File: config.mk
export PLATFORM = asap7
export DESIGN_NAME = id_ex_operand_stage
export DESIGN_NICKNAME = d
export VERILOG_FILES = /design/src/rtl/id_ex_operand_stage_pkg.sv /design/src/rtl/id_ex_operand_stage_bypass_mux.sv /design/src/rtl/id_ex_operand_stage.sv
export SDC_FILE = /design/constraint.sdc
export NUM_CORES = 1
export LEC_CHECK = 0
export BUFFER_PORTS_ARGS = -buffer_cell BUFx2_ASAP7_75t_R
export CORE_ASPECT_RATIO = 0.7
export CORE_MARGIN = 1.5
export CORE_UTILIZATION = 29
export CORNER = WC
export DETAILED_ROUTE_END_ITERATION = 16
export PLACE_DENSITY_LB_ADDON = 0.08
export SLEW_MARGIN = 10
export SYNTH_ARGS = -nofsm -noshare
export SYNTH_HDL_FRONTEND = slang
export SYNTH_HIERARCHICAL = 1
export SYNTH_MINIMUM_KEEP_SIZE = 0
export SYNTH_SLANG_ARGS = --single-unit
File: constraint.sdc
# times in ps, capacitances in fF
create_clock -name clk -period 470 [get_ports clk]
set_input_delay 94 -clock clk [delete_from_list [all_inputs] [get_ports clk]]
set_output_delay 94 -clock clk [all_outputs]
set_load 1 [all_outputs]
File: src/rtl/id_ex_operand_stage_pkg.sv
// rtl/id_ex_operand_stage_pkg.sv - shared constants and bypass-select encoding for the ID/EX operand stage
package id_ex_operand_stage_pkg;

  localparam logic [4:0] REG_ZERO       = 5'd0;
  localparam int         CTRL_W_DEFAULT = 16;

  // Which source fed an operand; kept visible for waveform debug.
  typedef enum logic [1:0] {
    SEL_RF  = 2'd0,
    SEL_WB  = 2'd1,
    SEL_MEM = 2'd2,
    SEL_EX  = 2'd3
  } bypass_sel_e;

endpackage

File: src/rtl/id_ex_operand_stage_bypass_mux.sv
// rtl/id_ex_operand_stage_bypass_mux.sv - per-operand bypass selection, EX over MEM over WB over register file
module operand_bypass_mux
  import id_ex_operand_stage_pkg::*;
(
  input  logic [4:0]  src_i,
  input  logic [31:0] rf_data_i,
  input  logic        ex_en_i,
  input  logic [4:0]  ex_reg_i,
  input  logic [31:0] ex_data_i,
  input  logic        mem_en_i,
  input  logic [4:0]  mem_reg_i,
  input  logic [31:0] mem_data_i,
  input  logic        wb_en_i,
  input  logic [4:0]  wb_reg_i,
  input  logic [31:0] wb_data_i,
  output logic [31:0] data_o,
  output bypass_sel_e sel_o
);

  always_comb begin
    sel_o  = SEL_RF;
    data_o = rf_data_i;
    // r0 is hardwired to zero, so no forwarding source may claim it.
    if (src_i == REG_ZERO) begin
      data_o = '0;
    end else if (ex_en_i && (ex_reg_i == src_i)) begin
      sel_o  = SEL_EX;
      data_o = ex_data_i;
    end else if (mem_en_i && (mem_reg_i == src_i)) begin
      sel_o  = SEL_MEM;
      data_o = mem_data_i;
    end else if (wb_en_i && (wb_reg_i == src_i)) begin
      sel_o  = SEL_WB;
      data_o = wb_data_i;
    end
  end

endmodule

File: src/rtl/id_ex_operand_stage.sv
// rtl/id_ex_operand_stage.sv - ID/EX pipeline register with operand bypass, load-use stall and bubble counter
module id_ex_operand_stage
  import id_ex_operand_stage_pkg::*;
#(
  parameter int CTRL_W = CTRL_W_DEFAULT,
  parameter int CNT_W  = 16
) (
  input  logic              clk,
  input  logic              rst,
  input  logic              en,
  input  logic              flush,
  input  logic              hold,
  input  logic              id_valid,
  input  logic [31:0]       id_pc,
  input  logic [CTRL_W-1:0] id_ctrl,
  input  logic [31:0]       id_imm,
  input  logic [4:0]        id_rs,
  input  logic [4:0]        id_rt,
  input  logic              id_uses_rs,
  input  logic              id_uses_rt,
  input  logic [4:0]        id_dst,
  input  logic              id_reg_w_en,
  input  logic              id_is_load,
  input  logic [31:0]       rf_data_a,
  input  logic [31:0]       rf_data_b,
  input  logic [31:0]       ex_fwd_data,
  input  logic              mem_fwd_w_en,
  input  logic [4:0]        mem_fwd_reg,
  input  logic [31:0]       mem_fwd_data,
  input  logic              wb_w_en,
  input  logic [4:0]        wb_req_w,
  input  logic [31:0]       wb_data_w,
  output logic              id_stall,
  output logic              ex_valid,
  output logic [31:0]       ex_pc,
  output logic [CTRL_W-1:0] ex_ctrl,
  output logic [31:0]       ex_imm,
  output logic [31:0]       ex_op_a,
  output logic [31:0]       ex_op_b,
  output logic [4:0]        ex_dst,
  output logic              ex_reg_w_en,
  output logic              ex_is_load,
  output logic [CNT_W-1:0]  bubble_cnt
);

  logic              ex_valid_q,    ex_valid_d;
  logic [31:0]       ex_pc_q,       ex_pc_d;
  logic [CTRL_W-1:0] ex_ctrl_q,     ex_ctrl_d;
  logic [31:0]       ex_imm_q,      ex_imm_d;
  logic [31:0]       ex_op_a_q,     ex_op_a_d;
  logic [31:0]       ex_op_b_q,     ex_op_b_d;
  logic [4:0]        ex_dst_q,      ex_dst_d;
  logic              ex_reg_w_en_q, ex_reg_w_en_d;
  logic              ex_is_load_q,  ex_is_load_d;
  logic [CNT_W-1:0]  bubble_cnt_q,  bubble_cnt_d;

  logic        ex_fwd_en;
  logic [31:0] op_a, op_b;
  bypass_sel_e sel_a, sel_b;
  logic        lu;

  // Load results are not ready in EX; they reach ID only via MEM/WB.
  assign ex_fwd_en = ex_valid_q & ex_reg_w_en_q & ~ex_is_load_q;

  operand_bypass_mux u_bypass_a (
    .src_i      (id_rs),
    .rf_data_i  (rf_data_a),
    .ex_en_i    (ex_fwd_en),
    .ex_reg_i   (ex_dst_q),
    .ex_data_i  (ex_fwd_data),
    .mem_en_i   (mem_fwd_w_en),
    .mem_reg_i  (mem_fwd_reg),
    .mem_data_i (mem_fwd_data),
    .wb_en_i    (wb_w_en),
    .wb_reg_i   (wb_req_w),
    .wb_data_i  (wb_data_w),
    .data_o     (op_a),
    .sel_o      (sel_a)
  );

  operand_bypass_mux u_bypass_b (
    .src_i      (id_rt),
    .rf_data_i  (rf_data_b),
    .ex_en_i    (ex_fwd_en),
    .ex_reg_i   (ex_dst_q),
    .ex_data_i  (ex_fwd_data),
    .mem_en_i   (mem_fwd_w_en),
    .mem_reg_i  (mem_fwd_reg),
    .mem_data_i (mem_fwd_data),
    .wb_en_i    (wb_w_en),
    .wb_reg_i   (wb_req_w),
    .wb_data_i  (wb_data_w),
    .data_o     (op_b),
    .sel_o      (sel_b)
  );

  assign lu = ex_valid_q & ex_is_load_q & (ex_dst_q != REG_ZERO) & id_valid &
              ((id_uses_rs & (id_rs == ex_dst_q)) | (id_uses_rt & (id_rt == ex_dst_q)));

  // Under hold the upstream already freezes, so the stall is only raised when we bubble.
  assign id_stall = en & ~flush & ~hold & lu;

  always_comb begin
    ex_valid_d    = ex_valid_q;
    ex_pc_d       = ex_pc_q;
    ex_ctrl_d     = ex_ctrl_q;
    ex_imm_d      = ex_imm_q;
    ex_op_a_d     = ex_op_a_q;
    ex_op_b_d     = ex_op_b_q;
    ex_dst_d      = ex_dst_q;
    ex_reg_w_en_d = ex_reg_w_en_q;
    ex_is_load_d  = ex_is_load_q;
    bubble_cnt_d  = bubble_cnt_q;
    if (flush) begin
      ex_valid_d    = 1'b0;
      ex_reg_w_en_d = 1'b0;
      ex_is_load_d  = 1'b0;
    end else if (hold) begin
      ex_valid_d    = ex_valid_q;
    end else if (lu) begin
      ex_valid_d    = 1'b0;
      ex_reg_w_en_d = 1'b0;
      ex_is_load_d  = 1'b0;
      if (bubble_cnt_q != {CNT_W{1'b1}}) begin
        bubble_cnt_d = bubble_cnt_q + 1'b1;
      end
    end else begin
      ex_valid_d    = id_valid;
      ex_pc_d       = id_pc;
      ex_ctrl_d     = id_ctrl;
      ex_imm_d      = id_imm;
      ex_op_a_d     = op_a;
      ex_op_b_d     = op_b;
      ex_dst_d      = id_dst;
      ex_reg_w_en_d = id_valid & id_reg_w_en;
      ex_is_load_d  = id_valid & id_is_load;
    end
  end

  always_ff @(posedge clk) begin
    if (rst) begin
      ex_valid_q    <= 1'b0;
      ex_pc_q       <= '0;
      ex_ctrl_q     <= '0;
      ex_imm_q      <= '0;
      ex_op_a_q     <= '0;
      ex_op_b_q     <= '0;
      ex_dst_q      <= '0;
      ex_reg_w_en_q <= 1'b0;
      ex_is_load_q  <= 1'b0;
      bubble_cnt_q  <= '0;
    end else if (en) begin
      ex_valid_q    <= ex_valid_d;
      ex_pc_q       <= ex_pc_d;
      ex_ctrl_q     <= ex_ctrl_d;
      ex_imm_q      <= ex_imm_d;
      ex_op_a_q     <= ex_op_a_d;
      ex_op_b_q     <= ex_op_b_d;
      ex_dst_q      <= ex_dst_d;
      ex_reg_w_en_q <= ex_reg_w_en_d;
      ex_is_load_q  <= ex_is_load_d;
      bubble_cnt_q  <= bubble_cnt_d;
    end
  end

  // Debug select codes must always agree with the data they claim to have picked.
  always_ff @(posedge clk) begin
    if (!rst) begin
      assert ((sel_a != SEL_EX) || (op_a == ex_fwd_data));
      assert ((sel_b != SEL_EX) || (op_b == ex_fwd_data));
    end
  end

  assign ex_valid    = ex_valid_q;
  assign ex_pc       = ex_pc_q;
  assign ex_ctrl     = ex_ctrl_q;
  assign ex_imm      = ex_imm_q;
  assign ex_op_a     = ex_op_a_q;
  assign ex_op_b     = ex_op_b_q;
  assign ex_dst      = ex_dst_q;
  assign ex_reg_w_en = ex_reg_w_en_q;
  assign ex_is_load  = ex_is_load_q;
  assign bubble_cnt  = bubble_cnt_q;

endmodule

# --- Yosys cells after proc, flatten, opt, wreduce, memory -nomap -nowiden ---
# Index checks and enable logic that the tools add are counted.
op_classes:
  add_sub_neg: 1
  multipliers: 0
  div_mod_pow: 0
  n_lt_le_gt_ge: 0
  n_eq_ne: 10
  shift: 0
  n_mux: 17
  bitwise: 18
  n_reduce_logical: 12
op_table:
  columns: ["cell", "n"]
  rows:
  - ["32-bit 2-to-1 mux", 8]
  - ["5-bit == test", 8]
  - ["16-bit by 1-bit adder with 16-bit output (second input constant)", 1]
  - ["16-bit != test (second input constant)", 1]
  - ["1-bit AND", 13]
  - ["5-bit logical NOT", 2]
  - ["1-bit 2-to-1 mux", 9]
  - ["1-bit logical AND", 6]
  - ["5-bit AND reduction", 1]
  - ["5-bit nonzero test", 1]
  - ["1-bit NOT", 4]
  - ["4-bit AND reduction", 1]
  - ["2-bit != test (second input constant)", 1]
  - ["2-bit AND reduction", 1]
  - ["1-bit OR", 1]
totals:
  regBits: 168
  latchBits: 0
  ramBits: 0
  mem_bits_ro: 0
  out_inout_bits: 169
  memories: 0

# --- Longest topological paths before layout ---
# Gate-level depths: netlist of the first run.
depth:
  ltp_word: 7
  depth_mapped: 10

# --- Cells and area by module ---
# The synthesis of the first run kept the hierarchy.
modules_own_cells:
  columns: ["mod", "n_inst", "cells_each", "area_per_inst_um2", "seq_area_each_um2"]
  rows:
  - ["id_ex_operand_stage", 1, 827, 120.722, 48.989]
  - ["operand_bypass_mux", 2, 262, 30.676, 0.000]

# --- Worst setup path after synthesis of the first run ---
# No wires, ideal clock.
synth_path:
  kind: "register -> register"
  from: "reg ex_dst_q[3], in the netlist ex_dst[3]"
  to: "reg ex_op_a_q[30], in the netlist ex_op_a[30]"
  arrival_time_ps: 478.1
  required_time_ps: 440.2
  setup_slack_ps: -37.9
  stages_incl_launch_ff: 11
  path_buffers: 2
  synth_period_minus_slack_ps: 507.9
  cell_sequence: "DFFHQNx1 > INVx1 > XNOR2x2 > AND4x1 > BUFx2 > NAND2x2 > BUFx2 > AO31x2 > AO22x1 > NOR2x1 > AOI221x1"
synth_lines:
  columns: ["element", "line", "text"]
  rows:
  - ["start: declaration", "id_ex_operand_stage.sv:52", "logic [4:0] ex_dst_q, ex_dst_d;"]
  - ["start signal: assignment", "id_ex_operand_stage.sv:159", "ex_dst_q <= ex_dst_d;"]
  - ["5-bit == test", "id_ex_operand_stage_bypass_mux.sv:26", "end else if (ex_en_i && (ex_reg_i == src_i)) begin"]
  - ["1-bit logical AND", "id_ex_operand_stage_bypass_mux.sv:26", null]
  - ["32-bit 2-to-1 mux", "id_ex_operand_stage_bypass_mux.sv:26", null]
  - ["32-bit 2-to-1 mux", "id_ex_operand_stage_bypass_mux.sv:24", "if (src_i == REG_ZERO) begin"]
  - ["net op_a[30]", "id_ex_operand_stage.sv:58", "logic [31:0] op_a, op_b;"]
  - ["end signal: assignment", "id_ex_operand_stage.sv:157", "ex_op_a_q <= ex_op_a_d;"]
  - ["end: declaration", "id_ex_operand_stage.sv:50", "logic [31:0] ex_op_a_q, ex_op_a_d;"]
# The timed path passes the listed nets, and every way through them passes these cells.
# A chain may end at the register's enable or synchronous reset.

# --- Worst setup path after layout of the first run ---
layout_path:
  from: "reg ex_dst_q[4], in the netlist ex_dst[4]"
  to: "out id_stall"
layout_between:
  elab_chain_cells: 5
layout_lines:
  columns: ["element", "line", "text"]
  rows:
  - ["5-bit == test / 5-bit nonzero test (equally long branches)", "id_ex_operand_stage.sv:98, id_ex_operand_stage.sv:97", null]
  - ["1-bit AND, on equally long branches", "id_ex_operand_stage.sv:98, id_ex_operand_stage.sv:97", null]
  - ["1-bit OR / 1-bit AND (equally long branches)", "id_ex_operand_stage.sv:98, id_ex_operand_stage.sv:97", null]
  - ["1-bit AND *", "id_ex_operand_stage.sv:97", "assign lu = ex_valid_q & ex_is_load_q & (ex_dst_q != REG_ZERO) & id_valid &"]
  - ["1-bit AND *", "id_ex_operand_stage.sv:101", "assign id_stall = en & ~flush & ~hold & lu;"]
  - ["end: declaration", "id_ex_operand_stage.sv:33", "output logic id_stall,"]
# Mark *: on every way between the ends. The rest lies on a longest branch, timed or not.

==> metrics.csv, run 1 <==
stage;metric;value;unit
outcome;status;finished, violations left;
outcome;failing checks;negative setup slack;
floorplan;Top Ports;446;
job;max-cap violation count;0;
min_path;hold_sp;id_reg_w_en;
worst_setup_path;CP Launch Type;register;
route;Antenna Nets Post-Route;0;
cts;Root Buffer;BUFx8;
sta;fmax;1.71;GHz
cts;CTS tree;built;
finish;share of cells above drive strength 1;0.493;
global_routing;total track usage;0.105;
route;via/cell ratio;7.80;
cts;clk slew on worst S/H paths;20;ps
worst_setup_path;Worst Reg2Reg Path Length in Cells;12;
cts;Max clock buf depth;2;
route;vias after detailed routing;15800;
cts;Post-CTS Hold Buffers;0;
cts;clk sinks;168;
placement;Final Wtd Congestion;0.577;
worst_setup_path;worst-path maximum fanout;3;
floorplan;Initial Util;0.292;
floorplan;Core ar.;621;sq um
power;Leak Pwr;3.27;uW
sta;clock skew;10.3;ps
power;Power Total;999;uW
floorplan;chip width;32.9;um
worst_setup_path;CP top delay family;buffers and inverters;
global_routing;GRT overflow;0;
global_routing;vias in the first global route;14300;
route;DRC Markers;0;
finish;nets;2100;
cts;TritonCTS Buffers;17;
finish;commonest non-fill, non-tap cell in the layout;BUFx2;
finish;most frequent cells in the layout;BUFx2 (494), INVx1 (179), DFFHQNx1 (168), NOR2x1 (159), AOI221x1 (149);
floorplan;die area;786;sq um
worst_setup_path;critical path required time;376;ps
sta;worst setup margin;-114;ps
worst_setup_path;CP Class;reg2out;
worst_setup_path;FF-to-FF Start;ex_dst[4];
route;Routed WL;7.16;mm
worst_setup_path;reg2reg end;ex_imm[3];
sta;Final Hold Fails;0;
route;DR WL/cell;3.53;um
placement;PortBufs;445;
finish;P&R area growth vs syn;31.5;%
route;1st-pass router iterations;4;
logic_synthesis;Post-Syn Area;181;sq um
global_routing;first-pass GRT wire length;9.74;mm
worst_setup_path;Arrival @ worst endpoint;490;ps
global_routing;largest net degree at the start of global routing;59;
sta;final worst path period need;584;ps
sta;RSZ-0062 raised after global routing;yes;
placement;DP Worst Slack;-36.2;ps
sta;Slew @ Worst Pin;234;ps
finish;FILL cells;3136;
min_path;Hold Path Sink;ex_reg_w_en;
cts;worst-skew pair later-pin latency;120;ps
power;worst vdd rail ir drop;2.36;mV
route;starting DRC count in detailed routing;188;
min_path;Hold WC Path Type;in2reg;
worst_setup_path;Setup crit end kind;output pin;
worst_setup_path;Slowest cell on crit path;DFFHQNx1;
logic_synthesis;Yosys Warn Count;34;
logic_synthesis;gate count after technology mapping;1343;
floorplan;num rows;77;
sta;Rel. slew slack;0.269;
worst_setup_path;Bufs and invs on worst path;3;
worst_setup_path;crit-path max cell delay;89;ps
sta;setup violators final;166;
worst_setup_path;R2R Setup Slk;-69;ps
cts;H-tree depth;4;
finish;number of antenna diodes;0;
logic_synthesis;average size of a mapped cell;0.135;sq um
worst_setup_path;worst-path cell chain;BUFx3 -> XOR2x2 -> AND4x1 -> AO22x2 -> BUFx6f -> AND3x1 -> BUFx3;
worst_setup_path;Worst path most repeated cell;BUFx3;
logic_synthesis;synthesized net count;1620;
placement;HPWL after DPL;5.55;mm
sta;final period utilization;1.24;
min_path;worst hold path cell count;2;
power;PwrDens;4200;mW/mm^2
floorplan;Die Y-Extent;23.9;um
sta;final slew viol count;0;
[repair_timing]
item / in CTS / in global routing
setup endpoints to repair: 158 / 166
setup buffers: 7 / 7
resized for setup: 30 / 66
hold endpoints to repair: 0 / 0
pin swaps: 3 / 4
cloned: 2 / 10
[metrics by stage]
stage / instance area [sq um] / util / setup TNS [ps] / hold WS, ps / instances
finish: 238 / 0.384 / -10162 / 11.4 / 2029
global route: 238 / 0.384 / -13072 / 2.24 / 2029
CTS: 232 / 0.374 / -6994 / 3.23 / 2013
detailed placement: 221 / 0.356 / -2507 / 88.0 / 1972
global placement: 221 / 0.356 / -2413 / 88.8 / 1972
floorplan: 182 / - / -178 / 86.1 / 1343
[flip-flops by register name, summed over array words and instances, names as in the netlist]
signal	cells
ex_imm	32
ex_op_a	32
ex_op_b	32
ex_pc	32
bubble_cnt	16
ex_ctrl	16
ex_dst	5
ex_is_load	1
ex_reg_w_en	1
ex_valid	1
[per-layer routing]
metal	GRT usage	wire length, um
M2	0.251	3030
M3	0.175	2860
M4	0.0441	702
M5	0.0523	572
M6	0	0
M7	0	0
[how the worst max path moves through the flow]
stage | from | endpoint | slack, ps | depth (start not counted)
after CTS | ex_dst[4] | id_stall | -129 | 7
after floorplan | ex_dst[0] | ex_op_b[16] | -4 | 10
final | ex_dst[4] | id_stall | -114 | 7
after global routing | ex_dst[4] | id_stall | -140 | 7
after detailed placement | id_rt[3] | ex_op_b[31] | -36 | 9
after global placement | id_rt[0] | ex_op_b[6] | -39 | 9
[area by class of cell]
type,instances,area (sq um),share of cell area
Multi-Input combinational cell,840,110,0.464
Tap cell,193,5.63,0.0236
Timing Repair Buffer,613,56.8,0.239
Clock inverter,9,1.25,0.00526
Sequential cell,168,49.0,0.206
Clock buffer,23,6.97,0.0293
Inverter,183,8.06,0.0339
[power by group]
part	internal (uW)	total, uW	leakage, uW	switching [uW]
logic	108	215	2.66	105
registers	355	367	0.445	11.8
clock network	258	417	0.166	158
Power figures use the tool's default switching activity.
==> run 2: changes to the inputs <==
--- a/config.mk
+++ b/config.mk
@@ -7,8 +7,7 @@
 export LEC_CHECK = 0
 export BUFFER_PORTS_ARGS = -buffer_cell BUFx2_ASAP7_75t_R
 export CORE_ASPECT_RATIO = 0.7
-export CORE_MARGIN = 1.5
-export CORE_UTILIZATION = 29
+export CORE_UTILIZATION = 25
 export CORNER = WC
 export DETAILED_ROUTE_END_ITERATION = 16
 export PLACE_DENSITY_LB_ADDON = 0.08
==> run 2 against run 1 <==
Against the previous run:
- the flow still finishes with violations (negative setup slack)
- utilization fell by 5.1 points
- sequential power about the same
- non-clock buffer count grew 18
- sequential cell count unchanged
- clock-buffer cell count down 3
- register-to-register slack worse by 25 ps
- clock skew rose by 0.11 ps
- largest cell class unchanged
- largest power group unchanged
==> metrics.csv, run 2 (same netlist as run 1, synthesis figures left out) <==
stage;metric;value;unit;change
worst_setup_path;crit-path max cell delay;85;ps;-5 ps
worst_setup_path;Worst Reg2Reg Path Length in Cells;11;;-1
floorplan;Initial Util;0.252;;-0.0402
power;PwrDens;4190;mW/mm^2;-0.25%
route;M3 wire len;3.02;mm;+5.6%
worst_setup_path;CP Class;reg2out;;
finish;register area;49.0;sq um;unchanged
route;starting DRC count in detailed routing;263;;+40%
cts;clk sinks;168;;unchanged
worst_setup_path;Setup crit end kind;output pin;;
sta;fmax;1.71;GHz;about the same
power;worst vdd rail ir drop;3.11;mV;+32%
worst_setup_path;FF-to-FF Start;ex_dst[1];;
finish;FILL cells;3457;;+10%
floorplan;chip width;34.2;um;+4.0%
finish;commonest non-fill, non-tap cell in the layout;BUFx2;;
sta;RSZ-0062 raised after global routing;yes;;
floorplan;Top Ports;446;;unchanged
cts;H-tree depth;4;;unchanged
min_path;worst hold path cell count;3;;+1
placement;dpl cell area;220;sq um;-0.45%
cts;Max clock buf depth;2;;unchanged
worst_setup_path;CP top delay family;buffers and inverters;;
outcome;failing checks;negative setup slack;;
placement;PortBufs;445;;unchanged
route;DR WL/cell;3.58;um;+1.4%
floorplan;die area;838;sq um;+6.6%
finish;Final Core Density;0.333;;-0.0506
worst_setup_path;reg2reg end;ex_pc[7];;
route;M2 wire length;3.14;mm;+3.6%
route;Antenna Nets Post-Route;0;;unchanged
floorplan;Die Y-Extent;24.5;um;+2.6%
route;vias after detailed routing;16000;;+1.2%
floorplan;num rows;83;;+7.8%
finish;Finished Cell Area;240;sq um;+0.69%
sta;final slew viol count;0;;unchanged
min_path;hold_sp;id_pc[12];;
placement;DP Worst Slack;-52.6;ps;-16.5 ps
sta;setup violators final;165;;-0.60%
finish;number of antenna diodes;0;;unchanged
worst_setup_path;Worst path most repeated cell;BUFx3;;
sta;setup TNS;-11643;ps;-1480 ps
route;via/cell ratio;7.77;;-0.40%
route;1st-pass router iterations;4;;unchanged
finish;nets;2118;;+0.86%
finish;most frequent cells in the layout;BUFx2 (501), INVx1 (178), DFFHQNx1 (168), NOR2x1 (158), AOI221x1 (149);;
global_routing;GRT overflow;0;;unchanged
cts;Root Buffer;BUFx8;;
floorplan;Core ar.;720;sq um;+16%
worst_setup_path;Arrival @ worst endpoint;490;ps;about the same
cts;TritonCTS Buffers;17;;unchanged
sta;Final Hold Fails;0;;unchanged
power;Leak Pwr;3.22;uW;-1.6%
cts;clk slew on worst S/H paths;22;ps;+2 ps
job;max-cap violation count;0;;unchanged
sta;worst hold margin;11.8;ps;+0.377 ps
worst_setup_path;Slowest cell on crit path;DFFHQNx1;;
worst_setup_path;worst-path maximum fanout;2;;-1
worst_setup_path;CP Launch Type;register;;
route;DRC Markers;0;;unchanged
route;Routed WL;7.37;mm;+3.0%
sta;clock skew;10.4;ps;+0.110 ps
cts;worst-skew pair later-pin latency;122;ps;+2 ps
outcome;status;finished, violations left;;
placement;HPWL after DPL;5.53;mm;-0.32%
worst_setup_path;worst-path cell chain;BUFx3 -> XOR2x2 -> AND4x1 -> AO22x2 -> BUFx6f -> AND3x1 -> BUFx3;;
global_routing;vias in the first global route;14500;;+1.3%
placement;Final Wtd Congestion;0.574;;-0.40%
sta;Slew @ Worst Pin;271;ps;+37.1 ps
global_routing;largest net degree at the start of global routing;53;;-10%
min_path;Hold WC Path Type;in2reg;;
finish;share of cells above drive strength 1;0.502;;+0.00924
sta;final worst path period need;584;ps;-0.104 ps
sta;Rel. slew slack;0.153;;-0.116
global_routing;first-pass GRT wire length;10.0;mm;+2.8%
finish;P&R area growth vs syn;32.4;%;
sta;worst setup margin;-114;ps;+0.104 ps
global_routing;total track usage;0.102;;-0.00291
route;Detail Route M4 WL;776;um;+11%
min_path;Hold Path Sink;ex_pc[12];;
worst_setup_path;Bufs and invs on worst path;3;;unchanged
sta;final period utilization;1.24;;about the same
finish;footprint of the multi-input gates;111;sq um;+0.77%
worst_setup_path;R2R Setup Slk;-94;ps;-25 ps
cts;CTS tree;built;;
worst_setup_path;critical path required time;376;ps;about the same
run 2: cell count changes in the layout (fill, tap and decap cells not counted), sizes merged:
cell,before,now
CKINVDC,2,4
BUF,636,651
INV,190,191
run 2: worst max-delay path by stage:
stage / from / endpoint / slack [ps] / cells past startpoint
after floorplan: ex_dst[0] / ex_op_b[16] / -4 / 10
after global placement: id_rs[1] / ex_op_a[3] / -51 / 9
after detailed placement: id_rs[1] / ex_op_a[1] / -53 / 9
after CTS: ex_dst[4] / id_stall / -118 / 7
after global routing: ex_dst[4] / id_stall / -131 / 7
final: ex_dst[4] / id_stall / -114 / 7
run 2: stage by stage:
stage,cells,power (uW)
finish,2062,1000
global route,2062,1030
CTS,2042,1010
detailed placement,1981,590
global placement,1981,591
floorplan,1343,505
run 2: power breakdown:
part / leakage, uW / internal (uW) / switching, uW
registers: 0.445 / 355 / 11.6
clock network: 0.158 / 240 / 168
logic: 2.61 / 116 / 110
run 2: timing repair:
action,4_1_cts,5_1_grt
setup buffers,16,15
endpoints found under the setup margin,157,165
endpoints found under the hold margin,2,0
resized for setup,71,64
pin swaps,7,13
hold buffers,2,0
gates cloned,11,7
run 2: metal layers:
metal | GRT usage | up-vias
M3 | 0.172 | 1078
M5 | 0.0434 | 2
M4 | 0.0502 | 345
M7 | 0 | -
M2 | 0.243 | 8772
M1 | - | 5816
M6 | 0 | 0
run 2: area by class of cell:
cell class,count,area share
tap,208,0.0253
multi-input combinational,840,0.464
inverter,183,0.0337
clock inverter,12,0.00839
sequential,168,0.204
clock buffer,20,0.0263
timing repair buffer,631,0.238
run 2: worst register-to-register path, delay by kind of cell (launching register included):
family,cells,stage delay [ps]
flops,1,85
xor+xnor,1,39
compound gates,4,193
buf+inv,6,214
==> run 3: changes to the inputs <==
--- a/config.mk
+++ b/config.mk
@@ -6,7 +6,7 @@
 export NUM_CORES = 1
 export LEC_CHECK = 0
 export BUFFER_PORTS_ARGS = -buffer_cell BUFx2_ASAP7_75t_R
-export CORE_ASPECT_RATIO = 0.7
+export CORE_ASPECT_RATIO = 0.9
 export CORE_UTILIZATION = 25
 export CORNER = WC
 export DETAILED_ROUTE_END_ITERATION = 16
==> run 3 against run 2 <==
Against the previous run:
- the run still ends with negative setup slack unresolved
- setup slack better by 9.7 ps
- critical path type unchanged
- clock-buffer cell count up 2
- cell area up 1.0%
- total power up 1.2%
- worst hold slack better by 2.7 ps
- maximum frequency up 1.7%
==> metrics.csv, run 3 (same netlist as run 1, synthesis figures left out) <==
stage;metric;value;unit;change
outcome;status;finished, violations left;;
outcome;failing checks;negative setup slack;;
finish;Final Core Density;0.337;;+0.00362
route;via/cell ratio;7.46;;-3.9%
sta;setup violators final;140;;-15%
worst_setup_path;worst-path maximum fanout;3;;+1
worst_setup_path;Worst path most repeated cell;BUFx3;;
worst_setup_path;Worst Reg2Reg Path Length in Cells;13;;+2
worst_setup_path;Arrival @ worst endpoint;480;ps;-10 ps
route;Detail Route M4 WL;517;um;-33%
floorplan;die area;836;sq um;-0.19%
finish;commonest non-fill, non-tap cell in the layout;BUFx2;;
route;Routed WL;6.91;mm;-6.3%
finish;most frequent cells in the layout;BUFx2 (497), INVx1 (179), DFFHQNx1 (168), NOR2x1 (159), AOI221x1 (149);;
sta;worst hold margin;14.6;ps;+2.74 ps
power;Leak Pwr;3.30;uW;+2.4%
worst_setup_path;Setup crit end kind;output pin;;
power;worst vdd rail ir drop;2.50;mV;-20%
sta;clock skew;10.4;ps;+0.0770 ps
floorplan;chip width;30.4;um;-11%
global_routing;largest net degree at the start of global routing;53;;unchanged
route;M2 wire length;3.05;mm;-2.6%
power;PwrDens;4190;mW/mm^2;+0.15%
cts;H-tree depth;4;;unchanged
route;DR WL/cell;3.29;um;-7.9%
finish;P&R area growth vs syn;33.7;%;
min_path;worst hold path cell count;3;;unchanged
placement;HPWL after DPL;5.24;mm;-5.2%
sta;RSZ-0062 raised after global routing;yes;;
cts;Root Buffer;BUFx8;;
sta;Final Hold Fails;0;;unchanged
route;Antenna Nets Post-Route;0;;unchanged
cts;clk slew on worst S/H paths;21;ps;about the same
finish;number of antenna diodes;0;;unchanged
job;max-cap violation count;0;;unchanged
placement;dpl cell area;223;sq um;+1.1%
cts;TritonCTS Buffers;17;;unchanged
cts;CTS tree;built;;
global_routing;GRT overflow;0;;unchanged
route;starting DRC count in detailed routing;239;;-9.1%
sta;setup TNS;-4632;ps;+7011 ps
sta;final slew viol count;0;;unchanged
finish;FILL cells;3562;;+3.0%
cts;clk sinks;168;;unchanged
global_routing;vias in the first global route;14700;;+1.1%
placement;DP Worst Slack;-60.9;ps;-8.28 ps
worst_setup_path;crit-path max cell delay;83;ps;about the same
min_path;Hold WC Path Type;in2reg;;
finish;Finished Cell Area;242;sq um;+1.0%
route;vias after detailed routing;15700;;-2.2%
global_routing;total track usage;0.0959;;-0.00635
floorplan;Die Y-Extent;27.5;um;+12%
sta;fmax;1.74;GHz;+1.7%
worst_setup_path;CP Class;reg2out;;
sta;Slew @ Worst Pin;197;ps;-74.4 ps
route;M3 wire len;2.99;mm;-0.83%
finish;share of cells above drive strength 1;0.503;;+0.000795
sta;worst setup margin;-104;ps;+9.73 ps
cts;Max clock buf depth;2;;unchanged
worst_setup_path;worst-path cell chain;BUFx3 -> XOR2x2 -> AND4x1 -> AO22x2 -> BUFx6f -> AND3x1 -> BUFx3;;
floorplan;Initial Util;0.252;;about the same
floorplan;num rows;94;;+13%
finish;nets;2127;;+0.42%
cts;worst-skew pair later-pin latency;121;ps;about the same
placement;PortBufs;445;;unchanged
sta;Rel. slew slack;0.386;;+0.232
worst_setup_path;Slowest cell on crit path;DFFHQNx1;;
worst_setup_path;critical path required time;376;ps;about the same
global_routing;first-pass GRT wire length;9.60;mm;-4.2%
route;DRC Markers;0;;unchanged
worst_setup_path;CP Launch Type;register;;
floorplan;Core ar.;720;sq um;about the same
route;1st-pass router iterations;4;;unchanged
floorplan;Top Ports;446;;unchanged
sta;final worst path period need;574;ps;-9.73 ps
sta;final period utilization;1.22;;-0.0207
placement;Final Wtd Congestion;0.561;;-2.3%
run 3: worst paths after layout:
path                                  from          end  slack (ps)
worst max register to register   ex_dst[4]  ex_op_a[10]         -61
worst max-delay path             ex_dst[0]     id_stall        -104
worst min-delay path            id_ctrl[7]   ex_ctrl[7]          15
worst min register to register  ex_imm[24]   ex_imm[24]          89
run 3: worst max-delay path: cells and delay by family (launching register included):
family                    cells  cell delay, ps
AOI/OAI and AO/OA             1              44
xor gates and xnor gates      1              48
buffers and inverters         3              97
DFF                           1              83
and+or+nand+nor               2              87
run 3: area by class of cell:
class / instances / area (sq um) / share of cell area
Clock inverter: 10 / 1.92 / 0.00795
Tap cell: 236 / 6.88 / 0.0284
Multi-Input combinational cell: 840 / 111 / 0.457
Timing Repair Buffer: 640 / 58.9 / 0.243
Inverter: 183 / 8.12 / 0.0335
Clock buffer: 22 / 6.71 / 0.0277
Sequential cell: 168 / 49.0 / 0.202
run 3: repair_timing:
item                                    4_1_cts  5_1_grt
setup buffers                                18       23
endpoints found under the hold margin         4        0
endpoints found under the setup margin      114      166
pin swaps                                    17       20
gates cloned                                  8        6
hold buffers                                  4        0
resized for setup                            64       82
run 3: stage by stage:
| stage | cells | total power [uW] |
|---|---|---|
| floorplan | 1343 | 505 |
| CTS | 2081 | 1020 |
| finish | 2099 | 1020 |
| detailed placement | 2019 | 591 |
| global placement | 2019 | 592 |
| global route | 2099 | 1050 |
run 3: layer usage:
layer	share of wire	global-route usage
M7	0	0
M2	0.44	0.229
M6	0	0
M5	0.051	0.0319
M3	0.43	0.174
M4	0.075	0.0383
run 3: report_power, final:
part	switching (uW)	internal, uW	total (uW)
sequential	11.0	355	366
combinational	109	118	229
clock	166	253	419
total	286	726	1020
